$ cat src/rtl/mem_port_arbiter.sv
// mem_port_arbiter: sequences one single-port memory shared by the boot
// loader, the data path and instruction fetch. One transaction in flight,
// fixed priority loader > data > fetch, with fetch aging so a steady data
// stream cannot starve instruction fetch indefinitely.
//
// Handshake: each requester holds xReq (with its address/data) at a level
// until it sees a one-cycle xAck; it drops xReq on the edge where it samples
// xAck=1. Inputs are captured at grant, so later changes to req/addr/data do
// not affect the transaction in flight.
module mem_port_arbiter #(
  parameter int ADDR_W     = 32,
  parameter int DATA_W     = 32,
  parameter int MEM_LAT    = 1,
  parameter int STARVE_MAX = 4
) (
  input  logic              clk,
  input  logic              rstN,
  input  logic              ldReq,
  input  logic [ADDR_W-1:0] ldAddr,
  input  logic [DATA_W-1:0] ldData,
  output logic              ldAck,
  input  logic              dReq,
  input  logic              dWr,
  input  logic [ADDR_W-1:0] dAddr,
  input  logic [DATA_W-1:0] dWData,
  output logic              dAck,
  output logic [DATA_W-1:0] dRData,
  input  logic              fReq,
  input  logic [ADDR_W-1:0] fAddr,
  output logic              fAck,
  output logic [DATA_W-1:0] fRData,
  output logic              memEn,
  output logic              memWr,
  output logic [ADDR_W-1:0] memAddr,
  output logic [DATA_W-1:0] memWData,
  input  logic [DATA_W-1:0] memRData,
  output logic              busy,
  output logic [1:0]        grantId,
  output logic [1:0]        stateDbg
);

  localparam logic [1:0] IDLE  = 2'd0;
  localparam logic [1:0] ISSUE = 2'd1;
  localparam logic [1:0] WAIT  = 2'd2;
  localparam logic [1:0] RESP  = 2'd3;

  localparam logic [1:0] ID_NONE  = 2'd0;
  localparam logic [1:0] ID_FETCH = 2'd1;
  localparam logic [1:0] ID_DATA  = 2'd2;
  localparam logic [1:0] ID_LOAD  = 2'd3;

  localparam int SCW = $clog2(STARVE_MAX + 1);
  localparam int WCW = (MEM_LAT > 1) ? $clog2(MEM_LAT) : 1;
  localparam logic [SCW-1:0] STARVE_TOP = SCW'(STARVE_MAX);
  localparam logic [WCW-1:0] WAIT_INIT  = WCW'(MEM_LAT - 1);

  logic [1:0]        state;
  logic [1:0]        curId;
  logic [1:0]        pickId;
  logic [ADDR_W-1:0] capAddr;
  logic [DATA_W-1:0] capData;
  logic              capWr;
  logic [WCW-1:0]    waitCnt;
  logic [SCW-1:0]    starveCnt;

  // Winner selection; fetch overtakes data only once it has been aged out.
  always_comb begin
    pickId = ID_NONE;
    if (ldReq) begin
      pickId = ID_LOAD;
    end else if (dReq && !(fReq && (starveCnt == STARVE_TOP))) begin
      pickId = ID_DATA;
    end else if (fReq) begin
      pickId = ID_FETCH;
    end
  end

  // Transaction FSM: capture at grant, strobe memory, wait for read data, ack.
  always_ff @(posedge clk) begin
    if (!rstN) begin
      state   <= IDLE;
      curId   <= ID_NONE;
      capAddr <= '0;
      capData <= '0;
      capWr   <= 1'b0;
      waitCnt <= '0;
      dRData  <= '0;
      fRData  <= '0;
    end else begin
      case (state)
        IDLE: begin
          if (pickId != ID_NONE) begin
            state <= ISSUE;
            curId <= pickId;
            case (pickId)
              ID_LOAD: begin
                capAddr <= ldAddr;
                capData <= ldData;
                capWr   <= 1'b1;
              end
              ID_DATA: begin
                capAddr <= dAddr;
                capData <= dWData;
                capWr   <= dWr;
              end
              default: begin
                capAddr <= fAddr;
                capData <= '0;
                capWr   <= 1'b0;
              end
            endcase
          end
        end
        ISSUE: begin
          if (capWr) begin
            state <= RESP;
          end else begin
            state   <= WAIT;
            waitCnt <= WAIT_INIT;
          end
        end
        WAIT: begin
          if (waitCnt == '0) begin
            state <= RESP;
            if (curId == ID_DATA) dRData <= memRData;
            if (curId == ID_FETCH) fRData <= memRData;
          end else begin
            waitCnt <= waitCnt - 1'b1;
          end
        end
        default: begin
          state <= IDLE;
          curId <= ID_NONE;
        end
      endcase
    end
  end

  // Fetch aging: count data wins over a waiting fetch, clear when fetch wins.
  always_ff @(posedge clk) begin
    if (!rstN) begin
      starveCnt <= '0;
    end else if (state == IDLE) begin
      if (pickId == ID_FETCH) begin
        starveCnt <= '0;
      end else if ((pickId == ID_DATA) && fReq && (starveCnt != STARVE_TOP)) begin
        starveCnt <= starveCnt + 1'b1;
      end
    end
  end

  // Outputs decoded from state so strobes and acks are confined to one state.
  always_comb begin
    memEn    = (state == ISSUE);
    memWr    = (state == ISSUE) && capWr;
    memAddr  = capAddr;
    memWData = capData;
    ldAck    = (state == RESP) && (curId == ID_LOAD);
    dAck     = (state == RESP) && (curId == ID_DATA);
    fAck     = (state == RESP) && (curId == ID_FETCH);
    busy     = (state != IDLE);
    grantId  = curId;
    stateDbg = state;
  end

endmodule
$ cat config.mk
export PLATFORM = ihp-sg13g2
export DESIGN_NAME = mem_port_arbiter
export DESIGN_NICKNAME = d
export VERILOG_FILES = /design/src/rtl/mem_port_arbiter.sv
export SDC_FILE = /design/constraint.sdc
export NUM_CORES = 1
export LEC_CHECK = 0
export ABC_AREA = 1
export BUFFER_PORTS_ARGS = -buffer_cell sg13g2_buf_4
export CORE_MARGIN = 20
export CORE_UTILIZATION = 53
export DETAILED_ROUTE_END_ITERATION = 10
export HOLD_SLACK_MARGIN = 0.08
export PLACE_DENSITY = 0.88
export SLEW_MARGIN = 40
export SYNTH_ARGS = -nofsm -noshare
export SYNTH_HDL_FRONTEND = slang
export SYNTH_SLANG_ARGS = --single-unit
export TNS_END_PERCENT = 30
$ cat constraint.sdc
create_clock -name clk -period 1.8 [get_ports clk]
set_clock_uncertainty 0.15 [all_clocks]
set_input_delay 0.18 -clock clk [delete_from_list [all_inputs] [get_ports clk]]
set_output_delay 0.18 -clock clk [all_outputs]
set_load 0.05 [all_outputs]
$ cat ihp-sg13g2_excerpts/config.mk
# Excerpt of ihp-sg13g2/config.mk
# The design's config.mk overrides what is set with ?=.
export DONT_USE_CELLS += \
sg13g2_lgcp_1 \
sg13g2_sighold \
sg13g2_slgcp_1 \
sg13g2_dfrbp_2
export CORE_MARGIN ?= 17.5
export PLACE_DENSITY ?= 0.65
export MIN_ROUTING_LAYER    ?= Metal2
export MAX_ROUTING_LAYER    ?= Metal5
$ cat ihp-sg13g2_excerpts/tech.lef
# Excerpt of ihp-sg13g2/lef/sg13g2_tech.lef
LAYER Metal1
  TYPE ROUTING ;
  DIRECTION HORIZONTAL ;
  PITCH 0.42 ;
  WIDTH 0.16 ;
END Metal1
LAYER Metal2
  TYPE ROUTING ;
  DIRECTION VERTICAL ;
  PITCH 0.48 ;
  WIDTH 0.20 ;
END Metal2
LAYER Metal3
  TYPE ROUTING ;
  DIRECTION HORIZONTAL ;
  PITCH 0.42 ;
  WIDTH 0.20 ;
END Metal3
LAYER Metal4
  TYPE ROUTING ;
  DIRECTION VERTICAL ;
  PITCH 0.48 ;
  WIDTH 0.20 ;
END Metal4
LAYER Metal5
  TYPE ROUTING ;
  DIRECTION HORIZONTAL ;
  PITCH 0.42 ;
  WIDTH 0.20 ;
END Metal5
# Excerpt of ihp-sg13g2/lef/sg13g2_stdcell.lef
SITE CoreSite
  CLASS CORE ;
  SIZE 0.48 BY 3.78 ;
END CoreSite
$ cat ihp-sg13g2_excerpts/setRC.tcl
# Excerpt of ihp-sg13g2/setRC.tcl
# kohm/um and pF/um, for estimates until the routed wires are extracted.
set_layer_rc -layer Metal2 -resistance 2.53519E-03 -capacitance 1.69121E-04
set_layer_rc -layer Metal3 -resistance 1.54329E-03 -capacitance 1.82832E-04
set_layer_rc -layer Metal4 -resistance 6.31424E-04 -capacitance 1.66454E-04
set_layer_rc -layer Metal5 -resistance 6.84051E-04 -capacitance 8.57431E-05
set_wire_rc -signal -resistance 2.07259E-03 -capacitance 1.73072E-04
set_wire_rc -clock -resistance 2.48603E-03 -capacitance 1.44812E-04
$ cat ihp-sg13g2_excerpts/cells.lib
/* Excerpt of the cell library that the flow read, with its values unchanged. Cells: for some kinds
   of gate, the type with the most total area after synthesis of run 1. Some cells of the worst
   setup path after synthesis of run 1 are included. Some of that path's arcs have their delay
   table, with only the index points near the path's slews and loads. Other cells, attributes and
   tables are omitted. */
/* ihp-sg13g2/lib/sg13g2_stdcell_typ_1p20V_25C.lib */
library (sg13g2_stdcell_typ_1p20V_25C) {
  delay_model : table_lookup;
  capacitive_load_unit (1,pf);
  leakage_power_unit : "1pW";
  time_unit : "1ns";
  voltage_unit : "1V";
  nom_temperature : 25;
  nom_voltage : 1.2;
  operating_conditions (sg13g2_stdcell_typ_1p20V_25C) {
    process : 1;
    temperature : 25;
    voltage : 1.2;
  }
  lu_table_template (TIMING_DELAY_7x7ds1) {
    variable_1 : input_net_transition;
    variable_2 : total_output_net_capacitance;
  }
  cell (sg13g2_a21oi_1) {
    area : 9.072;
    cell_leakage_power : 114.477;
    pin (Y) {
      direction : "output";
      function : "!((A1*A2)+B1)";
      max_capacitance : 0.3;
    }
    pin (A1) {
      direction : "input";
      capacitance : 0.00301392;
    }
    pin (A2) {
      direction : "input";
      capacitance : 0.00304949;
    }
    pin (B1) {
      direction : "input";
      capacitance : 0.00287829;
    }
  }
  cell (sg13g2_and2_1) {
    area : 9.072;
    pin (X) {
      direction : "output";
      function : "(A*B)";
      max_capacitance : 0.3;
      timing () {
        related_pin : "A";
        timing_sense : positive_unate;
        timing_type : combinational;
        cell_rise (TIMING_DELAY_7x7ds1) {
          index_1 ("0.174, 0.3294, 0.6408");
          index_2 ("0.039, 0.0648");
          values ( \
            "0.234048, 0.305842", \
            "0.266575, 0.337999", \
            "0.31354, 0.384691" \
          );
        }
      }
    }
    pin (A) {
      direction : "input";
      capacitance : 0.00254256;
    }
    pin (B) {
      direction : "input";
      capacitance : 0.00253612;
    }
  }
  cell (sg13g2_dfrbpq_1) {
    area : 48.9888;
    cell_leakage_power : 510.516;
    pin (Q) {
      direction : "output";
      function : "IQ";
      max_capacitance : 0.3;
      timing () {
        related_pin : "CLK";
        timing_sense : non_unate;
        timing_type : rising_edge;
        cell_rise (TIMING_DELAY_7x7ds1) {
          index_1 ("0.0186, 0.0966");
          index_2 ("0.0234, 0.039, 0.0648");
          values ( \
            "0.221556, 0.264872, 0.336742", \
            "0.259702, 0.303134, 0.374646" \
          );
        }
      }
    }
    pin (CLK) {
      direction : "input";
      capacitance : 0.00276968;
    }
    pin (D) {
      direction : "input";
      capacitance : 0.00141962;
    }
    pin (RESET_B) {
      direction : "input";
      capacitance : 0.00508666;
    }
    ff (IQ,IQN) {
      clear : "RESET_B'";
      clocked_on : "CLK";
      next_state : "D";
    }
  }
  cell (sg13g2_inv_1) {
    area : 5.4432;
    pin (Y) {
      direction : "output";
      function : "!(A)";
      max_capacitance : 0.3;
      timing () {
        related_pin : "A";
        timing_sense : negative_unate;
        timing_type : combinational;
        cell_fall (TIMING_DELAY_7x7ds1) {
          index_1 ("0.174, 0.3294");
          index_2 ("0.001, 0.0234, 0.039");
          values ( \
            "0.0504068, 0.151895, 0.196172", \
            "0.0639681, 0.20284, 0.259958" \
          );
        }
      }
    }
    pin (A) {
      direction : "input";
      capacitance : 0.00286745;
    }
  }
  cell (sg13g2_nand2_1) {
    area : 7.2576;
    cell_leakage_power : 81.2456;
    pin (Y) {
      direction : "output";
      function : "!(A*B)";
      max_capacitance : 0.3;
    }
    pin (A) {
      direction : "input";
      capacitance : 0.00288593;
    }
    pin (B) {
      direction : "input";
      capacitance : 0.00297812;
    }
  }
  cell (sg13g2_nor2_1) {
    area : 7.2576;
    cell_leakage_power : 82.9235;
    pin (Y) {
      direction : "output";
      function : "!(A+B)";
      max_capacitance : 0.3;
      timing () {
        related_pin : "B";
        timing_sense : negative_unate;
        timing_type : combinational;
        cell_rise (TIMING_DELAY_7x7ds1) {
          index_1 ("0.0186, 0.0966, 0.174");
          index_2 ("0.039, 0.0648, 0.108");
          values ( \
            "0.257977, 0.406183, 0.654438", \
            "0.293381, 0.442158, 0.690831", \
            "0.327929, 0.476635, 0.725244" \
          );
        }
        cell_fall (TIMING_DELAY_7x7ds1) {
          index_1 ("0.174, 0.3294");
          index_2 ("0.001, 0.0234, 0.039");
          values ( \
            "0.0545436, 0.154157, 0.198188", \
            "0.0688692, 0.205559, 0.262306" \
          );
        }
      }
    }
    pin (A) {
      direction : "input";
      capacitance : 0.00304068;
    }
    pin (B) {
      direction : "input";
      capacitance : 0.00291906;
    }
  }
  cell (sg13g2_nor3_1) {
    area : 9.072;
    pin (Y) {
      direction : "output";
      function : "!(A+B+C)";
      max_capacitance : 0.3;
      timing () {
        related_pin : "B";
        timing_sense : negative_unate;
        timing_type : combinational;
        cell_rise (TIMING_DELAY_7x7ds1) {
          index_1 ("0.0186, 0.0966, 0.174");
          index_2 ("0.001, 0.0234, 0.039");
          values ( \
            "0.0713288, 0.270165, 0.406929", \
            "0.0964829, 0.298894, 0.436026", \
            "0.112423, 0.325133, 0.462346" \
          );
        }
      }
    }
    pin (A) {
      direction : "input";
      capacitance : 0.00301098;
    }
    pin (B) {
      direction : "input";
      capacitance : 0.00302226;
    }
    pin (C) {
      direction : "input";
      capacitance : 0.00289876;
    }
  }
  cell (sg13g2_o21ai_1) {
    area : 9.072;
    cell_leakage_power : 126.64;
    pin (Y) {
      direction : "output";
      function : "!((A1+A2)*B1)";
      max_capacitance : 0.3;
    }
    pin (A1) {
      direction : "input";
      capacitance : 0.00337155;
    }
    pin (A2) {
      direction : "input";
      capacitance : 0.0033406;
    }
    pin (B1) {
      direction : "input";
      capacitance : 0.00320963;
    }
  }
}
-- Use of the excerpt's cells after synthesis of run 1
- instances and area (library cell ; count ; area (µm²)):
    dfrbpq_1 ; 136 ; 6662.5
    nand2_1 ; 132 ; 958.0
    a21oi_1 ; 99 ; 898.1
    o21ai_1 ; 97 ; 880.0
    nor2_1 ; 73 ; 529.8
    inv_1 ; 72 ; 391.9
    nor3_1 ; 5 ; 45.4
    and2_1 ; 1 ; 9.1
    other types (18) ; 181 ; 1931.1
    all cells ; 796 ; 12305.9

-- Slew, load and delay along the worst setup path after synthesis of run 1
Ideal clock, no wire load.
- kind: register to register
- launch clock arrival: 0.0000 ns
- arcs (library cell ; timing arc ; edges ; input transition (ns) ; fanout ; load (pF) ; cell delay (ns)):
    dfrbpq_1 ; CLK -> Q ; rise -> rise ; 0.0000 ; 5 ; 0.0619 ; 0.3195
    inv_1 ; A -> Y ; rise -> fall ; 0.2572 ; 2 ; 0.0059 ; 0.0843
    nor2_1 ; B -> Y ; fall -> rise ; 0.0633 ; 2 ; 0.0525 ; 0.3562
    and2_1 ; A -> X ; rise -> rise ; 0.4447 ; 2 ; 0.0530 ; 0.3226
    nor2_1 ; B -> Y ; rise -> fall ; 0.2260 ; 1 ; 0.0030 ; 0.0695
    nor3_1 ; B -> Y ; fall -> rise ; 0.0515 ; 1 ; 0.0014 ; 0.0856
- arrival time: 1.2378 ns
- required time: 1.5200 ns
- setup slack: 0.2822 ns

==> results.ini, run 1 <==
[synth]
yosysTopAreaCell=sg13g2_dfrbpq_1
synth_cells=796
synth_cell_type_count=26
ys_ff_latch=136
post_synth_instance_area_um2=12300
synthMuxAreaShare_pct=0
post_synth_main_area_contributors=sg13g2_dfrbpq_1 (54%), sg13g2_nand2_1 (7.8%), sg13g2_a21oi_1 (7.3%), sg13g2_o21ai_1 (7.2%), sg13g2_nor2_1 (4.3%)
yosys.area_share.xor_xnor_pct=0.236
synth-seq-area-share_pct=54.1
yosys-top-cells-count=sg13g2_dfrbpq_1 (136), sg13g2_nand2_1 (132), sg13g2_a21oi_1 (99), sg13g2_o21ai_1 (97), sg13g2_nor2_1 (73)
yosys_warnings=1
syn_avg_cell_area_um2=15.5
synth_compound_gate_area_share_pct=17.4
post-synth-top-count-cell=sg13g2_dfrbpq_1
synth-simple-area-share_pct=18.5
synthDominantCellAreaShare_pct=54.1
yosys_most_used_dff=sg13g2_dfrbpq_1
largest_family_of_logic_cells_by_synthesized_area=simple AND/OR/NAND/NOR gates

[clock_tree]
post_cts_resized=0
cts_made_buffers=49
clock_path_buffers=3
post_cts.repair.setup_buffers=0
htreeDepth=5
hold_buffers=167
cts_sinks=136
cts_root_buf=sg13g2_buf_8

[placed_design]
detailedPlace.worstSlack_ps=311
routabilityCongestion=0.633
estimated_wirelength_of_the_detail_placed_design_mm=29.4
buffers_added_on_ports=335

[floorplan]
floorplan.initialDensity_pct=54.9
rows=39
chipWidth_um=192
boundaryPins=336
floorplan.die.height_um=192

[status]
stop_stage=clock tree synthesis (4_1_cts)
stop_err=[ERROR DPL-0033] detailed placement checks failed during check placement.
run_status=stopped before the end

-- kinds of logic after synthesis --
group                  count (synthesis)
flip-flops                           136
XOR/XNOR                               2
buffers and inverters                137
AO/OA/AOI/OAI                        229
AND/OR/NAND/NOR                      291
other                                  1
-- per-stage QoR --
stage          util (%)  instances  area (um2)  hold WS [ps]
2_1_floorplan         -        931       13300           132
3_3_place_gp       80.7       1297       18100           128
3_5_place_dp       80.7       1297       18100           130
==> inputs of run 2 (changes only) <==
CORE_UTILIZATION = 40   (was 53)
HOLD_SLACK_MARGIN = not set   (was 0.08)
PLACE_DENSITY = not set   (was 0.88)
PLACE_DENSITY_LB_ADDON = 0.15   (was not set)
==> results.ini, run 2 <==
[route]
metal4RoutedLength_mm=1.43
drt-initial-drc-count=415
routed-via-count=7773
wirelength_mm=39.7
vias_per_cell=5.08
metal2_wirelength_mm=21.3
metal3RoutedLength_mm=16.9
drc=0
wire_per_inst_um=25.9
detail-route-antenna-nets=0
detailedRoute.firstPassIterationCount=5

[grt]
gr-usage-all-layers_pct=11.3
maximum_number_of_pins_on_one_net_before_global_route_repair=17
global_route.overflow_total=0
grt_pass1_vias=8068
wire_length_of_the_first_global_routing_pass_mm=58.7
antenna_violations_before_repair=0

[worst_setup_path]
startpoint_type=primary input
critical_path.top_delay_family=buffers and inverters
timing.critical_path.slowest_stage_cell=sg13g2_dlygate4sd3_1
worstPathCellList=dlygate4sd3_1 > buf_4 > nand2_2 > inv_2 > nand2_2 > nand2_2 > nor2_2 > buf_4 > buf_2 > nand2_1 > nand3_1 > dlygate4sd3_1 > nor2_1 > nor2_1
crit_path_end_kind=register
cp_max_fo=8
cpPeakStageDelay_ps=380
cp.required_ps=1890
cp_common_cell=sg13g2_nand2_2
timing.setup.critical_path_class=in -> reg
worst-path-buf-inv=6
critPathArrivalTime_ps=1840
rr_worst_depth=11
worst-path-stages=14

[floorplan]
floorplan.die.height_um=215
boundaryPins=336
chipWidth_um=215
floorplan.initialDensity_pct=41.3
die_area_um2=46400
rows=45
tapcell.inserted=0
coreArea_um2=29800

[cells_and_area]
final_layout_size_suffix_gt1_share_pct=27.3
area_of_combinational_cells_with_multiple_inputs_um2=4450
flow.area_growth_from_synthesis_pct=82.8
ff_latch_area_um2=6660
diodes=0
nFillCells=1242
final_net_count=1722
fin_util_pct=75.5
final_common_cell=sg13g2_buf_4
mostFrequentLayoutCells=sg13g2_buf_4 (341), sg13g2_dlygate4sd3_1 (169), sg13g2_dfrbpq_1 (136), sg13g2_tiehi (136), sg13g2_nand2_1 (131)

[clock_tree]
cts_sinks=136
clk_latency_ps=360
tritoncts=built
cts_root_buf=sg13g2_buf_8
htreeDepth=5
clock_path_buffers=3
cts_made_buffers=49
cts.clk_slew.worst_paths_ps=20
post_cts.repair.setup_buffers=0

[sta]
max_slew_margin_pct=86.3
final_critical_path_setup_slack_ps=50.0
final-hold-violation-count=0
report.final.slew_viol_count=0
fanout_violations=1
fin_setup_tns_ps=0
timing.final.crit_share_pct=97.2
rsz0062_at_grt=no
transition_time_at_the_pin_with_the_least_slew_margin_ps=342
finalSetupViolCount=0
clock.fmax_ghz=0.571
final.min_clock_period_ps=1750

[placed_design]
buffers_added_on_ports=335
estimated_wirelength_of_the_detail_placed_design_mm=28.7
routabilityCongestion=0.613
detailedPlace.worstSlack_ps=319

[synth]
synthDominantCellAreaShare_pct=54.1
yosysTopAreaCell=sg13g2_dfrbpq_1
yosys_most_used_dff=sg13g2_dfrbpq_1
synth_cell_type_count=26
synth_cells=796
post-synth-top-count-cell=sg13g2_dfrbpq_1
ys_ff_latch=136
post_synth_instance_area_um2=12300
yosys-top-cells-count=sg13g2_dfrbpq_1 (136), sg13g2_nand2_1 (132), sg13g2_a21oi_1 (99), sg13g2_o21ai_1 (97), sg13g2_nor2_1 (73)
post_synth_main_area_contributors=sg13g2_dfrbpq_1 (54%), sg13g2_nand2_1 (7.8%), sg13g2_a21oi_1 (7.3%), sg13g2_o21ai_1 (7.2%), sg13g2_nor2_1 (4.3%)
synth-seq-area-share_pct=54.1
syn_avg_cell_area_um2=15.5
yosys_warnings=1

[status]
violations=max-fanout violations
run_status=finished, violations left

[min_path]
worstHoldPathCells=2
worst_hold_path_type=reg -> reg

[power]
worst_vdd_rail_ir_drop_uv=6720
total_leakage_power_nw=701
cellPowerDensity_nw_per_um2=446

[job]
cap_violations=0

## run 2: cell counts after synthesis
No cell type changed its count.
## run 2: layout make-up
type / instances / share of cell area [%]
Clock buffer: 49 / 6.69
Multi-Input combinational cell: 522 / 19.8
Sequential cell: 136 / 29.6
Inverter: 75 / 1.87
Tie cell: 136 / 4.39
Timing Repair Buffer: 604 / 37.4
Clock inverter: 8 / 0.194
## run 2: per-stage QoR
stage | cell area, um2 | hold WS (ps) | total power, mW | std cells
CTS | 22500 | 138 | 10.0 | 1530
detailed placement | 18100 | 131 | 6.00 | 1304
floorplan | 13300 | 132 | 5.37 | 931
global route | 22500 | 153 | 10.4 | 1530
global placement | 18100 | 129 | 5.99 | 1304
finish | 22500 | 135 | 10.0 | 1530
## run 2: path summary, 6_finish.rpt
path	slack (ps)	startpoint	endpoint
max	50	fReq	memAddr[12]$_SDFFE_PN0P_
min	140	dRData[23]$_SDFFE_PN0P_	dRData[23]$_SDFFE_PN0P_
max reg2reg	120	starveCnt[0]$_SDFFE_PN0P_	memAddr[12]$_SDFFE_PN0P_
min reg2reg	140	dRData[23]$_SDFFE_PN0P_	dRData[23]$_SDFFE_PN0P_
## run 2: repair_timing
action | CTS | global route
hold endpoints to repair | 134 | 0
resized for setup | 0 | 15
endpoints found under the setup margin | 0 | 42
hold buffers | 169 | 0
## run 2: worst register-to-register path, stage by stage, from the launching register on
cell,delay (ps)
sg13g2_dfrbpq_1,210
sg13g2_nor2_2,50
sg13g2_nand2_2,40
sg13g2_nand2_2,80
sg13g2_nor2_2,110
sg13g2_buf_4,160
sg13g2_buf_2,120
sg13g2_nand2_1,100
sg13g2_nand3_1,80
sg13g2_dlygate4sd3_1,380
sg13g2_nor2_1,40
sg13g2_nor2_1,60
## run 2: where the power goes
part	internal, mW	switching (mW)	total [mW]
clock	2.64	1.11	3.75
combinational	0.860	0.940	1.80
sequential	4.39	0.0910	4.48
total	7.90	2.14	10.0
## run 2: kinds of logic (layout without fill, tap and decap cells)
logic type	count (synthesis)	in the layout	share of synthesized area (%)
AO/OA/AOI/OAI	229	229	17.4
XOR/XNOR	2	2	0.236
buffers and inverters	137	736	9.64
flip-flops	136	136	54.1
other	1	136	0.0590
AND/OR/NAND/NOR	291	291	18.5
## run 2: per-layer routing
layer,share of wire [%],GRT usage [%],up-vias
Metal5,0.093,0,-
Metal1,-,-,4054
Metal2,54,28.8,3515
Metal4,3.6,0.317,2
Metal3,43,17.3,202
Note: power is estimated with default switching activity, not from simulation.
==> inputs of run 3 (changes only) <==
PLACE_DENSITY = 0.73   (was not set)
PLACE_DENSITY_LB_ADDON = not set   (was 0.15)
==> results.ini, run 3 (same netlist as run 2, synthesis figures left out) <==
[status]
run_status=finished, violations left
violations=max-fanout violations

[worst_setup_path]
cp_max_fo=7
cpPeakStageDelay_ps=420
cp.required_ps=1900
timing.setup.critical_path_class=reg -> reg
worstPathCellList=nor2b_1 > nand3_1 > buf_1 > o21ai_1 > dlygate4sd3_1 > a21oi_1
startpoint_type=register
critPathArrivalTime_ps=1880
timing.critical_path.slowest_stage_cell=sg13g2_dlygate4sd3_1
crit_path_end_kind=register

[route]
detail-route-antenna-nets=0
wire_per_inst_um=27.5
routed-via-count=7903
drt-initial-drc-count=483
wirelength_mm=41.8
vias_per_cell=5.20
detailedRoute.firstPassIterationCount=4
drc=0

[cells_and_area]
final_common_cell=sg13g2_buf_4
mostFrequentLayoutCells=sg13g2_buf_4 (339), sg13g2_dlygate4sd3_1 (165), sg13g2_dfrbpq_1 (136), sg13g2_tiehi (136), sg13g2_nand2_1 (131)
flow.area_growth_from_synthesis_pct=81.8
fin_util_pct=75.1
nFillCells=1209
diodes=0
final_cell_count_no_fill=1520
final_net_count=1712
final_layout_size_suffix_gt1_share_pct=26.8

[floorplan]
coreArea_um2=29800
rows=45
die_area_um2=46400
floorplan.die.height_um=215
floorplan.initialDensity_pct=41.3
tapcell.inserted=0
boundaryPins=336
chipWidth_um=215

[placed_design]
routabilityCongestion=0.637
estimated_wirelength_of_the_detail_placed_design_mm=29.4
placedCellCount=1297
buffers_added_on_ports=335
detailedPlace.worstSlack_ps=280

[job]
cap_violations=0

[sta]
final-hold-violation-count=0
fanout_violations=1
timing.final.crit_share_pct=98.8
report.final.slew_viol_count=0
final.min_clock_period_ps=1780
max_slew_margin_pct=86.1
finalSetupViolCount=0
rsz0062_at_grt=yes
transition_time_at_the_pin_with_the_least_slew_margin_ps=349
clock.fmax_ghz=0.563
final_critical_path_setup_slack_ps=22.2

[clock_tree]
cts.clk_slew.worst_paths_ps=20
cts_made_buffers=49
cts_root_buf=sg13g2_buf_8
clk_latency_ps=370
clock_path_buffers=3
cts_sinks=136
tritoncts=built
htreeDepth=5

[power]
total_leakage_power_nw=713
p_total_mw=10.1
worst_vdd_rail_ir_drop_uv=6260
cellPowerDensity_nw_per_um2=450

[grt]
maximum_number_of_pins_on_one_net_before_global_route_repair=17
global_route.overflow_total=0
wire_length_of_the_first_global_routing_pass_mm=61.0
grt_pass1_vias=8124
gr-usage-all-layers_pct=11.9
antenna_violations_before_repair=0

[min_path]
worst_hold_path_type=in -> reg

==> run 3: metrics by stage <==
step	instance area, um2	TNS [ps]	hold WS (ps)
finish	22400	0	3.06
global route	22400	-52.2	7.37
CTS	22300	0	3.39
detailed placement	18100	0	131
global placement	18100	0	128
floorplan	13300	0	132
==> run 3: worst max-delay path, delay by kind of cell (launching register included) <==
kind	cells	cell delay, ps
buffers and inverters	2	630
AO/OA/AOI/OAI	2	180
flip-flops	1	220
AND/OR/NAND/NOR	2	490
==> run 3: power breakdown <==
| group | switching [mW] | internal [mW] |
|---|---|---|
| combinational | 0.954 | 0.854 |
| clock | 1.13 | 2.64 |
| sequential | 0.0907 | 4.39 |
| total | 2.18 | 7.89 |
==> run 3: repair_timing <==
| item | 4_1_cts | 5_1_grt |
|---|---|---|
| setup endpoints to repair | 0 | 36 |
| setup buffers | 0 | 1 |
| endpoints found under the hold margin | 134 | 0 |
| hold buffers | 165 | 0 |
| gates resized for setup | 0 | 8 |
==> run 3: layer usage <==
metal | share of wire, % | track usage, % | wire length [um]
Metal2 | 52 | 29.8 | 21500
Metal3 | 44 | 18.4 | 18400
Metal4 | 4.6 | 0.538 | 1920
Metal5 | 0 | 0 | 0
==> run 3: layout make-up <==
| class | count | area (um2) | area share [%] |
|---|---|---|---|
| multi-input cells | 522 | 4450 | 19.9 |
| inverters | 75 | 421 | 1.88 |
| clock inverters | 8 | 43.5 | 0.195 |
| flip-flops and latches | 136 | 6660 | 29.8 |
| clock buffers | 49 | 1500 | 6.72 |
| tie cells | 136 | 987 | 4.41 |
| repair buffers | 594 | 8300 | 37.1 |
==> run 3: final timing paths <==
check,slack [ps],start,end,cells after the start
min,3,dAddr[0],memAddr[0]$_SDFFE_PN0P_,5
max,20,stateDbg[1]$_SDFFE_PN0P_,dRData[17]$_SDFFE_PN0P_,6
min reg2reg,130,dRData[20]$_SDFFE_PN0P_,dRData[20]$_SDFFE_PN0P_,2
max reg2reg,20,stateDbg[1]$_SDFFE_PN0P_,dRData[17]$_SDFFE_PN0P_,6
==> inputs of run 4 (changes only) <==
PLACE_DENSITY = not set   (was 0.73)
PLACE_DENSITY_LB_ADDON = 0.08   (was not set)
==> results.ini, run 4 (same netlist as run 2, synthesis figures left out) <==
[grt]
global_route.overflow_total=0
maximum_number_of_pins_on_one_net_before_global_route_repair=17
grt_pass1_vias=7963
gr-usage-all-layers_pct=11.1
wire_length_of_the_first_global_routing_pass_mm=57.9
antenna_violations_before_repair=0

[placed_design]
buffers_added_on_ports=335
estimated_wirelength_of_the_detail_placed_design_mm=28.7
routabilityCongestion=0.600

[route]
metal4RoutedLength_mm=1.39
drt-initial-drc-count=358
wire_per_inst_um=25.4
metal2_wirelength_mm=21.4
wirelength_mm=39.0
metal3RoutedLength_mm=16.2
vias_per_cell=5.00
detail-route-antenna-nets=0
routed-via-count=7677
drc=0
detailedRoute.firstPassIterationCount=4

[min_path]
worst_hold_path_type=in -> reg
min_delay_worst_endpoint=memWData[2]$_SDFFE_PN0P_
hold_path.startpoint=ldData[2]
worstHoldPathCells=3

[worst_setup_path]
critPathArrivalTime_ps=1830
worst_r2r_endpoint=memWData[31]$_SDFFE_PN0P_
cp_max_fo=8
cp.required_ps=1900
rr_worst_depth=10
critical_path.reg2reg.startpoint=starveCnt[1]$_SDFFE_PN0P_
startpoint_type=primary input
ff2ff_setup_slack_ps=150
crit_path_end_kind=register
timing.setup.critical_path_class=in -> reg

[clock_tree]
cts_made_buffers=49
cts_root_buf=sg13g2_buf_8
htreeDepth=5
cts_sinks=136
clk_latency_ps=360
tritoncts=built
cts.clk_slew.worst_paths_ps=30
clock_path_buffers=3

[job]
cap_violations=0

[sta]
fanout_violations=1
final-hold-violation-count=1
transition_time_at_the_pin_with_the_least_slew_margin_ps=204
report.final.slew_viol_count=0
timing.final.crit_share_pct=96.2
fin_setup_tns_ps=0
finalSetupViolCount=0
finalHoldWorstSlack_ps=-57.8
clock.fmax_ghz=0.577
rsz0062_at_grt=yes
max_slew_margin_pct=91.9
final.min_clock_period_ps=1730

[power]
p_total_mw=10.0
cellPowerDensity_nw_per_um2=444
total_leakage_power_nw=686
worst_vdd_rail_ir_drop_uv=8620

[cells_and_area]
area_of_combinational_cells_with_multiple_inputs_um2=4450
diodes=0
nFillCells=1285
final_layout_size_suffix_gt1_share_pct=26.7
flow.area_growth_from_synthesis_pct=83.6
final_net_count=1726
final_common_cell=sg13g2_buf_4
ff_latch_area_um2=6660
mostFrequentLayoutCells=sg13g2_buf_4 (341), sg13g2_dlygate4sd3_1 (177), sg13g2_dfrbpq_1 (136), sg13g2_tiehi (136), sg13g2_nand2_1 (131)

[floorplan]
coreArea_um2=29800
floorplan.initialDensity_pct=41.3
rows=45
chipWidth_um=215
tapcell.inserted=0
die_area_um2=46400
boundaryPins=336
floorplan.die.height_um=215

[status]
violations=negative hold slack, max-fanout violations
run_status=finished, violations left

run 4: cell count changes in the layout (fill, tap and decap cells not counted), sizes merged:
| cell | delta |
|---|---|
| buf | +2 |
| dlygate4sd3 | +12 |
run 4: where the power goes:
group          switching, mW  total (mW)  internal, mW
combinational          0.936        1.80         0.859
sequential            0.0912        4.48          4.39
clock                   1.10        3.75          2.64
run 4: layout make-up:
| cell class | count | area share [%] |
|---|---|---|
| clock buffer | 49 | 6.66 |
| clock inverter | 8 | 0.193 |
| inverter | 75 | 1.85 |
| multi-input combinational | 522 | 19.7 |
| sequential | 136 | 29.5 |
| tie | 136 | 4.37 |
| timing repair buffer | 608 | 37.7 |
run 4: repair_timing:
action,CTS,global route
hold endpoints to repair,135,0
setup endpoints to repair,0,25
setup buffers,0,1
gates resized for setup,0,10
hold buffers,178,0
run 4: layer usage:
metal | vias up | share of wire (%) | global-route usage (%)
Metal1 | 4061 | - | -
Metal5 | - | 0.026 | 0
Metal3 | 157 | 41 | 16.2
Metal2 | 3451 | 55 | 28.9
Metal4 | 8 | 3.6 | 0.797
run 4: worst max-delay path: stages:
cell                  delay (ps)
sg13g2_dlygate4sd3_1         380
sg13g2_buf_4                  90
sg13g2_nand2_2                30
sg13g2_inv_2                  30
sg13g2_nand2_2                30
sg13g2_nand2_2                80
sg13g2_nor2_2                120
sg13g2_buf_8                 120
sg13g2_buf_4                 120
sg13g2_buf_1                 100
sg13g2_a22oi_1                70
sg13g2_dlygate4sd3_1         410
sg13g2_a21oi_1                70
run 4: metrics by stage:
step / hold WS [ps] / instance area (um2) / setup slack, ps / utilization [%] / std cells
2_1_floorplan: 132 / 13300 / 282 / - / 931
3_3_place_gp: 129 / 18100 / 336 / 60.8 / 1299
3_5_place_dp: 130 / 18100 / 295 / 60.8 / 1299
4_1_cts: 137 / 22600 / 1.17 / 75.7 / 1534
5_1_grt: 4.94 / 22600 / -2.31 / 75.8 / 1534
6_report: -57.8 / 22600 / 67.6 / 75.8 / 1534
run 4: worst max path at each step:
stage	startpoint	end	cells past startpoint
floorplan	stateDbg[0]$_SDFFE_PN0P_	stateDbg[0]$_SDFFE_PN0P_	5
global placement	fReq	memAddr[0]$_SDFFE_PN0P_	13
detailed placement	fReq	memAddr[3]$_SDFFE_PN0P_	12
CTS	fReq	memAddr[18]$_SDFFE_PN0P_	15
global route	fReq	memAddr[18]$_SDFFE_PN0P_	15
finish	fReq	memWData[31]$_SDFFE_PN0P_	13
